$ cat src/rtl/photonic_tx_serializer.sv
// Serializes 32-bit packets into 41-bit optical frames (preamble, payload, even parity).
// Holds at most one request in a queue while a frame is in flight, honours link backpressure,
// and sets a sticky flag when a request is dropped.
module photonic_tx_serializer #(
  parameter logic [7:0] PREAMBLE = 8'hA5
) (
  input  logic        clk,
  input  logic        rst,
  input  logic        data_tx_flag,
  input  logic [31:0] data_tx_packet,
  input  logic        link_ready,
  output logic        link_tx,
  output logic        link_tx_valid,
  output logic        data_tx_complete_flag,
  output logic        tx_busy,
  output logic        tx_pending,
  output logic        tx_overflow
);

  localparam int unsigned PKT_W   = 32;
  localparam int unsigned PRE_W   = 8;
  localparam int unsigned FRAME_W = PRE_W + PKT_W + 1;
  localparam int unsigned CNT_W   = 6;

  typedef enum logic [1:0] {
    ST_IDLE,
    ST_PREAMBLE,
    ST_PAYLOAD,
    ST_PARITY
  } state_t;

  state_t               state_q, state_d;
  logic [CNT_W-1:0]     cnt_q, cnt_d;
  logic [FRAME_W-1:0]   shift_q, shift_d;
  logic [PKT_W-1:0]     hold_q, hold_d;
  logic                 pending_q, pending_d;
  logic                 overflow_q, overflow_d;
  logic                 complete_q, complete_d;
  logic                 busy_q, busy_d;
  logic                 accept;
  logic                 last_bit;

  // Whole frame is built at latch time, so parity always reflects the latched packet.
  function automatic logic [FRAME_W-1:0] frame_of(input logic [PKT_W-1:0] pkt);
    return {PREAMBLE, pkt, ^pkt};
  endfunction

  // The bit on the wire is always the top of the shift register.
  assign link_tx               = shift_q[FRAME_W-1];
  assign link_tx_valid         = busy_q;
  assign tx_busy               = busy_q;
  assign tx_pending            = pending_q;
  assign tx_overflow           = overflow_q;
  assign data_tx_complete_flag = complete_q;

  assign accept   = busy_q & link_ready;
  assign last_bit = accept & (state_q == ST_PARITY);

  // State and datapath registers.
  always_ff @(posedge clk or negedge rst) begin
    if (!rst) begin
      state_q    <= ST_IDLE;
      cnt_q      <= '0;
      shift_q    <= '0;
      hold_q     <= '0;
      pending_q  <= 1'b0;
      overflow_q <= 1'b0;
      complete_q <= 1'b0;
      busy_q     <= 1'b0;
    end else begin
      state_q    <= state_d;
      cnt_q      <= cnt_d;
      shift_q    <= shift_d;
      hold_q     <= hold_d;
      pending_q  <= pending_d;
      overflow_q <= overflow_d;
      complete_q <= complete_d;
      busy_q     <= busy_d;
    end
  end

  // Next-state, bit sequencing and request queueing.
  always_comb begin
    state_d    = state_q;
    cnt_d      = cnt_q;
    shift_d    = shift_q;
    hold_d     = hold_q;
    pending_d  = pending_q;
    overflow_d = overflow_q;
    complete_d = 1'b0;

    if (accept) begin
      shift_d = {shift_q[FRAME_W-2:0], 1'b0};
    end

    unique case (state_q)
      ST_IDLE: begin
        if (data_tx_flag) begin
          state_d = ST_PREAMBLE;
          cnt_d   = '0;
          shift_d = frame_of(data_tx_packet);
        end
      end
      ST_PREAMBLE: begin
        if (accept) begin
          if (cnt_q == CNT_W'(PRE_W - 1)) begin
            state_d = ST_PAYLOAD;
            cnt_d   = '0;
          end else begin
            cnt_d = cnt_q + CNT_W'(1);
          end
        end
      end
      ST_PAYLOAD: begin
        if (accept) begin
          if (cnt_q == CNT_W'(PKT_W - 1)) begin
            state_d = ST_PARITY;
            cnt_d   = '0;
          end else begin
            cnt_d = cnt_q + CNT_W'(1);
          end
        end
      end
      ST_PARITY: begin
        if (accept) begin
          complete_d = 1'b1;
          cnt_d      = '0;
          if (pending_q) begin
            state_d   = ST_PREAMBLE;
            shift_d   = frame_of(hold_q);
            hold_d    = '0;
            pending_d = 1'b0;
          end else if (data_tx_flag) begin
            state_d = ST_PREAMBLE;
            shift_d = frame_of(data_tx_packet);
          end else begin
            state_d = ST_IDLE;
            shift_d = '0;
          end
        end
      end
      default: begin
        state_d = ST_IDLE;
        cnt_d   = '0;
        shift_d = '0;
      end
    endcase

    // A request arriving mid-frame goes to the holding slot, or is dropped if it is taken.
    // On the completion edge a queued packet wins, so a simultaneous request is dropped.
    if (busy_q && data_tx_flag) begin
      if (last_bit) begin
        if (pending_q) begin
          overflow_d = 1'b1;
        end
      end else if (!pending_q) begin
        hold_d    = data_tx_packet;
        pending_d = 1'b1;
      end else begin
        overflow_d = 1'b1;
      end
    end
  end

  // Valid/busy follow the next state so both are registered.
  always_comb begin
    busy_d = (state_d != ST_IDLE);
  end

endmodule

$ cat config.mk
export PLATFORM = ihp-sg13g2
export DESIGN_NAME = photonic_tx_serializer
export DESIGN_NICKNAME = d
export VERILOG_FILES = /design/src/rtl/photonic_tx_serializer.sv
export SDC_FILE = /design/constraint.sdc
export NUM_CORES = 1
export LEC_CHECK = 0
export ABC_AREA = 1
export BUFFER_PORTS_ARGS = -buffer_cell sg13g2_buf_1
export CAP_MARGIN = 10
export CORE_ASPECT_RATIO = 1.5
export CORE_UTILIZATION = 46
export DETAILED_ROUTE_END_ITERATION = 6
export PLACE_DENSITY = 0.63
export SYNTH_ARGS = -nofsm -noshare
export SYNTH_HDL_FRONTEND = slang
export SYNTH_SLANG_ARGS = --single-unit
$ cat constraint.sdc
create_clock -name clk -period 1.45 [get_ports clk]
set_input_delay 0.29 -clock clk [delete_from_list [all_inputs] [get_ports clk]]
set_output_delay 0.29 -clock clk [all_outputs]
set_load 0.02 [all_outputs]
# Word-level counts from Yosys, hierarchy flattened
# Index checks and enable logic that the tools add are counted.
# Widths: inputs -> output; s select.
[word_totals]
in_bits = 36
wordCells = 62
register_bits = 85
[classes]
reduce_logical = 7
n_bitwise = 2
n_mux = 35
addsub = 1
eq_ne = 9
[ops]
columns = ["op", "count"]
rows = [
  ["$mux 41", 5],
  ["$mux 32", 6],
  ["$pmux 41 s2", 1],
  ["$reduce_xor 32->1", 2],
  ["$mux 6", 6],
  ["$pmux 6 s4", 1],
  ["$mux 2", 6],
  ["$mux 1", 9],
  ["$ne 2x2->1 const B", 4],
  ["$pmux 2 s4", 1],
  ["$add 6x1->6 const B", 1],
  ["$eq 6x3->1 const B", 1],
  ["$eq 6x5->1 const B", 1],
  ["$eq 2x2->1 const B", 2],
  ["$reduce_and 4->1", 1],
  ["$and 1x1->1", 2],
  ["$eq 2x1->1 const B", 1],
  ["$logic_not 2->1", 1],
  ["$reduce_and 2->1", 1],
  ["$reduce_bool 2->1", 1],
  ["$logic_and 1x1->1", 1],
]

# Depth between registers and ports, before layout
# Gate-level depths: netlist (run 1).
[depth]
ltp_word = 6
ltp_mapped = 15
mapped_depth_nobuf = 15

# Worst setup path after synthesis (run 1)
# OpenSTA, ideal clock, no wires.
[synth_timing]
path_type = "input port to flip-flop"
from = "input data_tx_packet[26]"
to = "register shift_q[0]"
stages = 12
arrival_time_ps = 1077
required_ps = 1333
setup_slack_ps = 256
cell_sequence = "xnor2_1 -> xor2_1 -> nand2_1 -> nand2_1 -> xor2_1 -> nand2_1 -> nand3_1 -> nand2_2 -> nand2_2 -> nand2_2 -> nand2_2 -> nand2_2"
[synth_between]
elab_chain_len = 5
word_cells_on_any_way = 6
[synth_lines]
columns = ["item", "line_no", "rtl"]
rows = [
  ["from (decl)", "10", "input logic [31:0] data_tx_packet,"],
  ["$reduce_xor 32->1 *", "45", "return {PREAMBLE, pkt, ^pkt};"],
  ["$mux 41", "133", "end else if (data_tx_flag) begin"],
  ["$mux 41", "128", "if (pending_q) begin"],
  ["$mux 41", "125", "if (accept) begin"],
  ["$pmux 41 s2 *", "96", "unique case (state_q)"],
  ["named net shift_d[0]", "34", "logic [FRAME_W-1:0] shift_q, shift_d;"],
  ["to (signal assigned)", "73", "shift_q <= shift_d;"],
  ["to (decl)", "34", ""],
]
# Mark *: on every way through the listed nets, which the timed path passes. The rest lies on a longest branch.
# A chain may end at the register's enable or synchronous reset.

# Final worst setup path (run 1)
[layout_timing]
from = "register state_q[0]"
to = "register shift_q[2]"
[layout_between]
elab_chain_len = 2
word_cells_on_any_way = 3
[layout_lines]
columns = ["item", "line_no", "rtl"]
rows = [
  ["from (decl)", "32", "state_t state_q, state_d;"],
  ["from (signal assigned)", "71", "state_q <= state_d;"],
  ["$eq 2x2->1 / $logic_not 2->1 (equally long branches)", "96", ""],
  ["$pmux 41 s2 *", "96", ""],
  ["named net shift_d[2]", "34", ""],
]
# Marked as above.

==> metrics.txt, run 1 <==
Final GP Congestion 0.4804; CTS tree built; initial core utilization 0.4746; Fin Setup TNS 0 ns; # IOs 42; first-pass GRT wire length 27760 um; CTS Root Cell buf_8; final WL 17170 um; Worst setup SP type flip-flop; Top Usage Layer GRT Metal2; Worst Tran Pin Value 0.2892 ns; Hold-fix buffers, CTS 0; insertion delay to the later sink of the worst-skew pair 0.30 ns; most frequent cells in the layout 113 x nand2_1, 96 x buf_1, 85 x dfrbpq_1; Hold/Removal Path Class input pin to flip-flop; postcts setup bufs 0; synth warn 1; setup violators final 0; total nets after synthesis 610; Clock transition at path regs 0.03 ns; Worst setup EP type flip-flop; clock sink count 85; via count 4179; final worst setup slack 0.1090 ns; proportion of layout cells with a drive suffix above 1 0.08853; failing checks max-fanout violations; Die X 149.1 um; crit share post-route 0.9248; maximum VDD drop 31.09 mV; tap cells 0; outcome finished, violations left; flops & latches, synth 85; highest clock rate 745.7 MHz; fin nets 716; drt first-iter violations 241; ant diodes 0; gr usage total 0.07960; DRC viols 0; pre-CTS setup slack 0.009294 ns; Metal4 usage 0; min Tclk post-route 1.341 ns; Syn Area/Cell 15.64 um2; largest net degree at the start of global routing 17; sequential element share of the synthesized area 0.4638; Fillers 1084; Worst path slowest cell dfrbpq_1; # port buffers 41; WS Path Type flip-flop to flip-flop; Die Span Y 206.1 um; global route total overflow 0; Final Non-Filler Cells 689; Post-CTS Resized 0; Layout area overhead 14.73%; vias in the first global route 4343; cells along the critical path nor2_2, inv_1, nor2_2, nor2_1, buf_2, buf_1, a22oi_1, nand2_1; skew final 0.003882 ns; initial antenna violation count 0; area of the mapped netlist 0.008979 mm2; grt Metal2 use 0.2092; Num CTS Buffers 17; hold slack final 0.1962 ns; Pwr Density 1105 mW/mm2; Netlist cell types 24; DP Cell Count 661; crit-path most repeated cell nor2_2; die area 0.03073 mm2; antenna-violating nets left 0; Slew Viols, Final 0; vias per cell 6.065; WP data arrival 1.52 ns; row count 44; Initial DRT Pass Iterations 4; LEAKAGE 595.3 nW; CTS H-tree lvls 4; DP Wirelength 13430 um; max-fanout violation count 1; Max Cap Viol 0; critical-path maximum fanout 8; GRT Metal3 Usage 0.1184; unrepaired setup endpoints after global routing false; Bufs on Longest Clock Path 2; drt wl/cell 24.91 um; Worst EP required 1.63 ns; most common cell after layout, fill and taps aside nand2_1; core area 0.01892 mm2; overall power 11.38 mW; Slowest Stage Delay on Critical Path 0.27 ns; Post-Synthesis Cells 574; Slew headroom 0.8847; final hold viol count 0
==> layer usage <==
metal	share of wire	wire [um]
Metal5	0	0
Metal2	0.57	9742
Metal3	0.41	6986
Metal4	0.026	438
==> logic make-up (layout without fill, tap and decap cells) <==
family / count (synthesis) / count (layout) / share of synthesized area
flip-flops: 85 / 85 / 0.4638
AO/OA/AOI/OAI: 139 / 139 / 0.1524
AND/OR/NAND/NOR: 183 / 183 / 0.1659
XOR/XNOR: 79 / 79 / 0.1277
buffers and inverters: 88 / 203 / 0.09014
==> report_power, final <==
group          internal (mW)  total [mW]  switching, mW
clock network           1.67        2.43          0.756
logic                   1.69        3.88           2.18
registers               4.57        5.08          0.508
==> worst paths after layout <==
kind	startpoint	end	slack [ns]	cells past startpoint
setup / recovery	state_q[0]	shift_q[2]	0.11	8
hold / removal	data_tx_packet[20]	hold_q[20]	0.20	3
setup reg to reg	state_q[0]	shift_q[2]	0.11	8
hold reg to reg	tx_overflow	tx_overflow	0.28	2
max in group asynchronous	rst	shift_q[12]	0.69	3
min in group asynchronous	rst	state_q[0]	0.41	1
==> Yosys cell counts (all sizes together) <==
cell type / instances / area share
nand2: 125 / 0.11
buf: 30 / 0.052
a21o: 7 / 0.0099
xnor2: 57 / 0.092
inv: 58 / 0.038
o21ai: 57 / 0.058
a22oi: 46 / 0.056
nor4: 1 / 0.0012
nand4: 11 / 0.013
xor2: 22 / 0.036
a21oi: 29 / 0.029
nand2b: 3 / 0.0030
nand3: 23 / 0.023
nor3: 1 / 0.0010
nor2: 19 / 0.018
dfrbpq: 85 / 0.46
==> cell type report <==
class / instances / area (um2) / share of cell area
clock inverter: 11 / 59.88 / 0.005812
inverter: 58 / 341.1 / 0.03311
multi-input combinational: 401 / 4006 / 0.3889
sequential: 85 / 4164 / 0.4042
clock buffer: 17 / 749.3 / 0.07274
timing repair buffer: 117 / 981.6 / 0.09528
==> state kept, by name, indices dropped and copies added, names as in the netlist <==
signal and flops:
shift_q 41, hold_q 32, cnt_q 6, state_q 2, data_tx_complete_flag 1, link_tx_valid 1
tx_overflow 1, tx_pending 1
==> per-stage QoR <==
step / utilization / instance area, um2
global placement: 0.5017 / 9493
global route: 0.5445 / 10300
finish: 0.5445 / 10300
floorplan: - / 8979
CTS: 0.5445 / 10300
detailed placement: 0.5017 / 9493
==> critical path, delay by kind of cell, from the launching register on <==
family,cells,cell delay (ns)
DFF,1,0.27
and+or+nand+nor,4,0.39
AOI/OAI and AO/OA,1,0.10
buffers and inverters,3,0.45
(Power assumes the default switching activity.)
==> run 2: changes to the inputs <==
--- a/config.mk
+++ b/config.mk
@@ -12,6 +12,7 @@
 export CORE_UTILIZATION = 46
 export DETAILED_ROUTE_END_ITERATION = 6
 export PLACE_DENSITY = 0.63
+export SETUP_SLACK_MARGIN = 0.4
 export SYNTH_ARGS = -nofsm -noshare
 export SYNTH_HDL_FRONTEND = slang
 export SYNTH_SLANG_ARGS = --single-unit
==> run 2 against run 1 <==
- the run still ends with max-fanout violations unresolved
- global-route usage increased by 0.34 points
- largest power group unchanged
- core utilization is 5.4 points higher
- clock-buffer cell count stayed put
- critical path depth up 6
- worst setup slack improved by 0.091 ns
- clock power hardly changed
- worst hold slack worse by 0.0047 ns
- fmax is 7.3% higher
- highest routed layer unchanged
==> metrics.txt, run 2 (synthesis results as in run 1) <==
Buf/Inv on CP 0; Worst setup EP type flip-flop; post-layout util 0.5980; max reg flops 41; most common cell after layout, fill and taps aside buf_1; vias per cell 6.066; vias in the first global route 4471; hold_sp data_tx_packet[31]; Initial DRT Pass Iterations 4; critical-path maximum fanout 4; Hold-fix buffers, CTS 0; via count 4434; Slew headroom 0.9054; final WL 18560 um; Layout area overhead 26.01%; clock sink count 85; unrepaired setup endpoints after global routing true; fin nets 758; Top reg by flops shift_q; row count 44; setup violators final 0; crit share post-route 0.8621; CTS Root Cell buf_8; DP Wirelength 13670 um; initial core utilization 0.4746; min Tclk post-route 1.250 ns; Slowest Stage Delay on Critical Path 0.26 ns; # IOs 42; max-fanout violation count 1; gr usage total 0.08295; ant diodes 0; reg2reg end shift_q[0]; skew final 0.01166 ns; global route total overflow 0; Hold/Removal Path Class input pin to flip-flop; Worst Tran Pin Value 0.2371 ns; drt wl/cell 25.38 um; top flop regs shift_q: 41 flops, hold_q: 32 flops, cnt_q: 6 flops; # port buffers 41; Top Layer Used Metal4; CTS H-tree lvls 4; LEAKAGE 567.6 nW; highest clock rate 799.9 MHz; Max Cap Viol 0; first-pass GRT wire length 28840 um; die area 0.03073 mm2; WS Path Type flip-flop to flip-flop; insertion delay to the later sink of the worst-skew pair 0.30 ns; Worst setup SP type flip-flop; Pwr Density 1083 mW/mm2; DRC viols 0; core area 0.01892 mm2; proportion of layout cells with a drive suffix above 1 0.2066; Clock transition at path regs 0.03 ns; Hold Path Sink hold_q[31]; tap cells 0; Die Span Y 206.1 um; r2r startpoint hold_q[21]; maximum VDD drop 14.33 mV; Bufs on Longest Clock Path 2; DP Cell Count 654; Die X 149.1 um; cells along the critical path xor2_1, nand2_1, nand2_1, xor2_1, nand2_1, nand2_2, nand2_2, nand2_2, nor2_2, nor2_2, nand2_2, nand2_2, nand2_2, nand2_2; failing checks max-fanout violations; Top delay family on crit path simple AND/OR/NAND/NOR gates; routed wl Metal3 7168 um; Final GP Congestion 0.4757; wl on Metal2 10560 um; final hold viol count 0; largest net degree at the start of global routing 17; initial antenna violation count 0; WL Metal4 824 um; Worst EP required 1.64 ns; CTS tree built; antenna-violating nets left 0; overall power 12.25 mW; WP data arrival 1.44 ns; register-to-register setup slack 0.20 ns; Num CTS Buffers 17; Slew Viols, Final 0; Worst Hold Path Cells 3; Worst path slowest cell dfrbpq_1; most frequent cells in the layout 106 x buf_1, 96 x nand2_1, 61 x inv_1, 61 x dfrbpq_1; drt first-iter violations 287; Final Non-Filler Cells 731; outcome finished, violations left; crit-path most repeated cell nand2_2; R2R cell count 14
[run 2: changes by cell type in the layout (fill, tap and decap cells not counted), sizes merged]
cell / delta
buf: +42
[run 2: per-layer routing]
layer	global-route usage	vias up
Metal1	-	2279
Metal2	0.2209	2028
Metal3	0.1189	127
Metal4	0.002791	0
Metal5	0	-
[run 2: area by class of cell]
type                    count  area (um2)
fillers                   988        7606
flip-flops and latches     85        4208
multi-input cells         401        4130
repair buffers            159        1796
clock buffers              17       749.3
inverters                  58       372.0
clock inverters            11       59.88
[run 2: metrics by stage]
step | hold slack, ns | setup WS [ns] | instance area (um2) | setup TNS, ns
final | 0.1915 | 0.1999 | 11310 | 0
after global routing | 0.1776 | 0.08911 | 11310 | 0
after CTS | 0.1736 | 0.2098 | 10800 | 0
after detailed placement | 0.2797 | -0.01650 | 9449 | -0.01650
after global placement | 0.2704 | 0.01641 | 9449 | 0
after floorplan | 0.2679 | 0.2779 | 9208 | 0
[run 2: how the worst max path moves through the flow]
stage,start,slack (ns),endpoint,cells after the start
final,hold_q[21],0.20,shift_q[0],14
after global routing,hold_q[30],0.09,shift_q[0],15
after CTS,hold_q[22],0.21,shift_q[0],13
after detailed placement,data_tx_packet[3],-0.02,shift_q[0],13
after global placement,data_tx_packet[3],0.02,shift_q[0],13
after floorplan,data_tx_packet[27],0.28,shift_q[0],12
[run 2: what timing repair did]
action | CTS | global route
endpoints found under the hold margin | 0 | 0
gates resized for setup | 67 | 56
endpoints found under the setup margin | 82 | 83
setup buffers | 31 | 18
cloned | 0 | 0
pin swaps | 35 | 26
[run 2: worst reg2reg max path, delay by kind of cell (launching register included)]
family / cells / stage delay (ns)
flops: 1 / 0.26
xor+xnor: 2 / 0.26
simple gates: 12 / 0.62
[run 2: where the power goes]
group          internal [mW]  switching [mW]
Clock                   1.67           0.770
Combinational           2.21            2.49
Sequential              4.63           0.488
Total                   8.51            3.75
==> run 3: changes to the inputs <==
--- a/config.mk
+++ b/config.mk
@@ -11,7 +11,7 @@
 export CORE_ASPECT_RATIO = 1.5
 export CORE_UTILIZATION = 46
 export DETAILED_ROUTE_END_ITERATION = 6
-export PLACE_DENSITY = 0.63
+export PLACE_DENSITY = 0.66
 export SETUP_SLACK_MARGIN = 0.4
 export SYNTH_ARGS = -nofsm -noshare
 export SYNTH_HDL_FRONTEND = slang
==> run 3 against run 2 <==
- the run still ends with max-fanout violations unresolved
- critical path type unchanged
- power increased by 1.6%
- via count increased by 2.0%
- combinational power increased by 3%
- non-clock buffer count up 6
- core utilization rose by 1.9 points
- register-to-register slack got worse by 0.06 ns
- sequential share of layout area fell by 1.2 points
- wire length increased by 2.7%
- cell area grew 3.2%
- sequential power is 0.8% higher
- critical endpoint unchanged
- critical path depth shrank 1
==> metrics.txt, run 3 (synthesis results as in run 1) <==
fin nets 764; cells along the critical path xnor2_1, xnor2_1, xnor2_1, nand2_1, nand2_2, nand2_2, nand2_2, nor2_2, nor2_2, nand2_2, nand2_2, nand2_2, nand2_2; proportion of layout cells with a drive suffix above 1 0.2402; DP Wirelength 13410 um; Worst Tran Pin Value 0.2667 ns; crit share post-route 0.9012; Final GP Congestion 0.4931; Worst Setup EP shift_q[0]; Die Span Y 206.1 um; Worst Hold Path Cells 3; outcome finished, violations left; hold slack final 0.1949 ns; CTS H-tree lvls 4; Slowest Stage Delay on Critical Path 0.20 ns; Top reg by flops shift_q; final WL 19050 um; Worst setup SP type flip-flop; drt first-iter violations 366; post-layout util 0.6171; drt wl/cell 25.85 um; Hold-fix buffers, CTS 0; DP Area 0.009517 mm2; CTS Root Cell buf_8; global route total overflow 0; Slew headroom 0.8936; insertion delay to the later sink of the worst-skew pair 0.30 ns; # port buffers 41; unrepaired setup endpoints after global routing true; most frequent cells in the layout 102 x buf_1, 83 x nand2_1, 61 x dfrbpq_1; Layout area overhead 30.03%; Num CTS Buffers 17; final hold viol count 0; skew final 0.01499 ns; initial core utilization 0.4746; register-to-register setup slack 0.14 ns; LEAKAGE 556.0 nW; failing checks max-fanout violations; tap cells 0; CTS tree built; design area 0.01168 mm2; Max Cap Viol 0; Clock transition at path regs 0.03 ns; antenna-violating nets left 0; vias in the first global route 4390; row count 44; WP data arrival 1.48 ns; Initial DRT Pass Iterations 5; Bufs on Longest Clock Path 2; clock sink count 85; Worst EP required 1.63 ns; R2R cell count 13; largest net degree at the start of global routing 17; setup violators final 0; CP Launch Point hold_q[9]; Pwr Density 1067 mW/mm2; WS Path Type flip-flop to flip-flop; Die X 149.1 um; maximum VDD drop 16.38 mV; critical-path maximum fanout 3; highest clock rate 765.3 MHz; Worst path slowest cell dfrbpq_2; die area 0.03073 mm2; Hold/Removal Path Class input pin to flip-flop; min Tclk post-route 1.307 ns; via count 4521; crit-path most repeated cell nand2_2; gr usage total 0.08327; # IOs 42; max reg flops 41; max-fanout violation count 1; ant diodes 0; first-pass GRT wire length 28860 um; Fillers 937; most common cell after layout, fill and taps aside buf_1; core area 0.01892 mm2; reg2reg end shift_q[0]; DRC viols 0; r2r startpoint hold_q[9]; Slew Viols, Final 0; initial antenna violation count 0; top flop regs shift_q: 41 flops, hold_q: 32 flops, cnt_q: 6 flops; Worst setup EP type flip-flop; vias per cell 6.134
[run 3: stage by stage]
step / std cells / setup TNS (ns) / setup slack [ns] / total power, mW
floorplan: 574 / 0 / 0.2779 / 8.236
global placement: 658 / -0.1012 / -0.03356 / 8.861
global route: 737 / 0 / 0.05456 / 13.11
CTS: 715 / 0 / 0.2248 / 11.97
detailed placement: 658 / -0.1496 / -0.04900 / 8.992
finish: 737 / 0 / 0.1433 / 12.45
[run 3: area by class of cell]
cell class                 instances  area, um2  share of cell area
clock inverter                    11      59.88            0.005128
multi-input combinational        401       4184              0.3584
clock buffer                      17      749.3             0.06418
timing repair buffer             165       2103              0.1801
inverter                          58      372.0             0.03186
sequential                        85       4208              0.3604
[run 3: how the worst min path moves through the flow]
stage / to / start
after CTS: hold_q[20] / data_tx_packet[20]
after global placement: shift_q[36] / shift_q[35]
after floorplan: shift_q[34] / shift_q[33]
after global routing: hold_q[28] / data_tx_packet[28]
after detailed placement: tx_overflow / tx_overflow
final: hold_q[26] / data_tx_packet[26]
[run 3: critical path: cells and delay by family, from the launching register on]
kind          cells  cell delay (ns)
xor+xnor          3             0.51
flops             1             0.20
simple gates     10             0.49
[run 3: per-layer routing]
layer | global-route usage | vias to the layer above | routed length, um
Metal1 | - | 2294 | -
Metal2 | 0.2324 | 2029 | 10920
Metal3 | 0.1105 | 196 | 6901
Metal4 | 0.003379 | 2 | 1220
Metal5 | 0 | - | 13
[run 3: timing repair]
item | 4_1_cts | 5_1_grt
endpoints found under the setup margin | 81 | 84
setup buffers | 29 | 22
gates resized for setup | 100 | 64
pin swaps | 28 | 47
hold endpoints to repair | 0 | 0
[run 3: where the power goes]
part           total, mW  switching [mW]  internal (mW)
sequential          5.15           0.520           4.63
clock               2.44           0.766           1.67
combinational       4.86            2.55           2.31
total               12.5            3.84           8.61
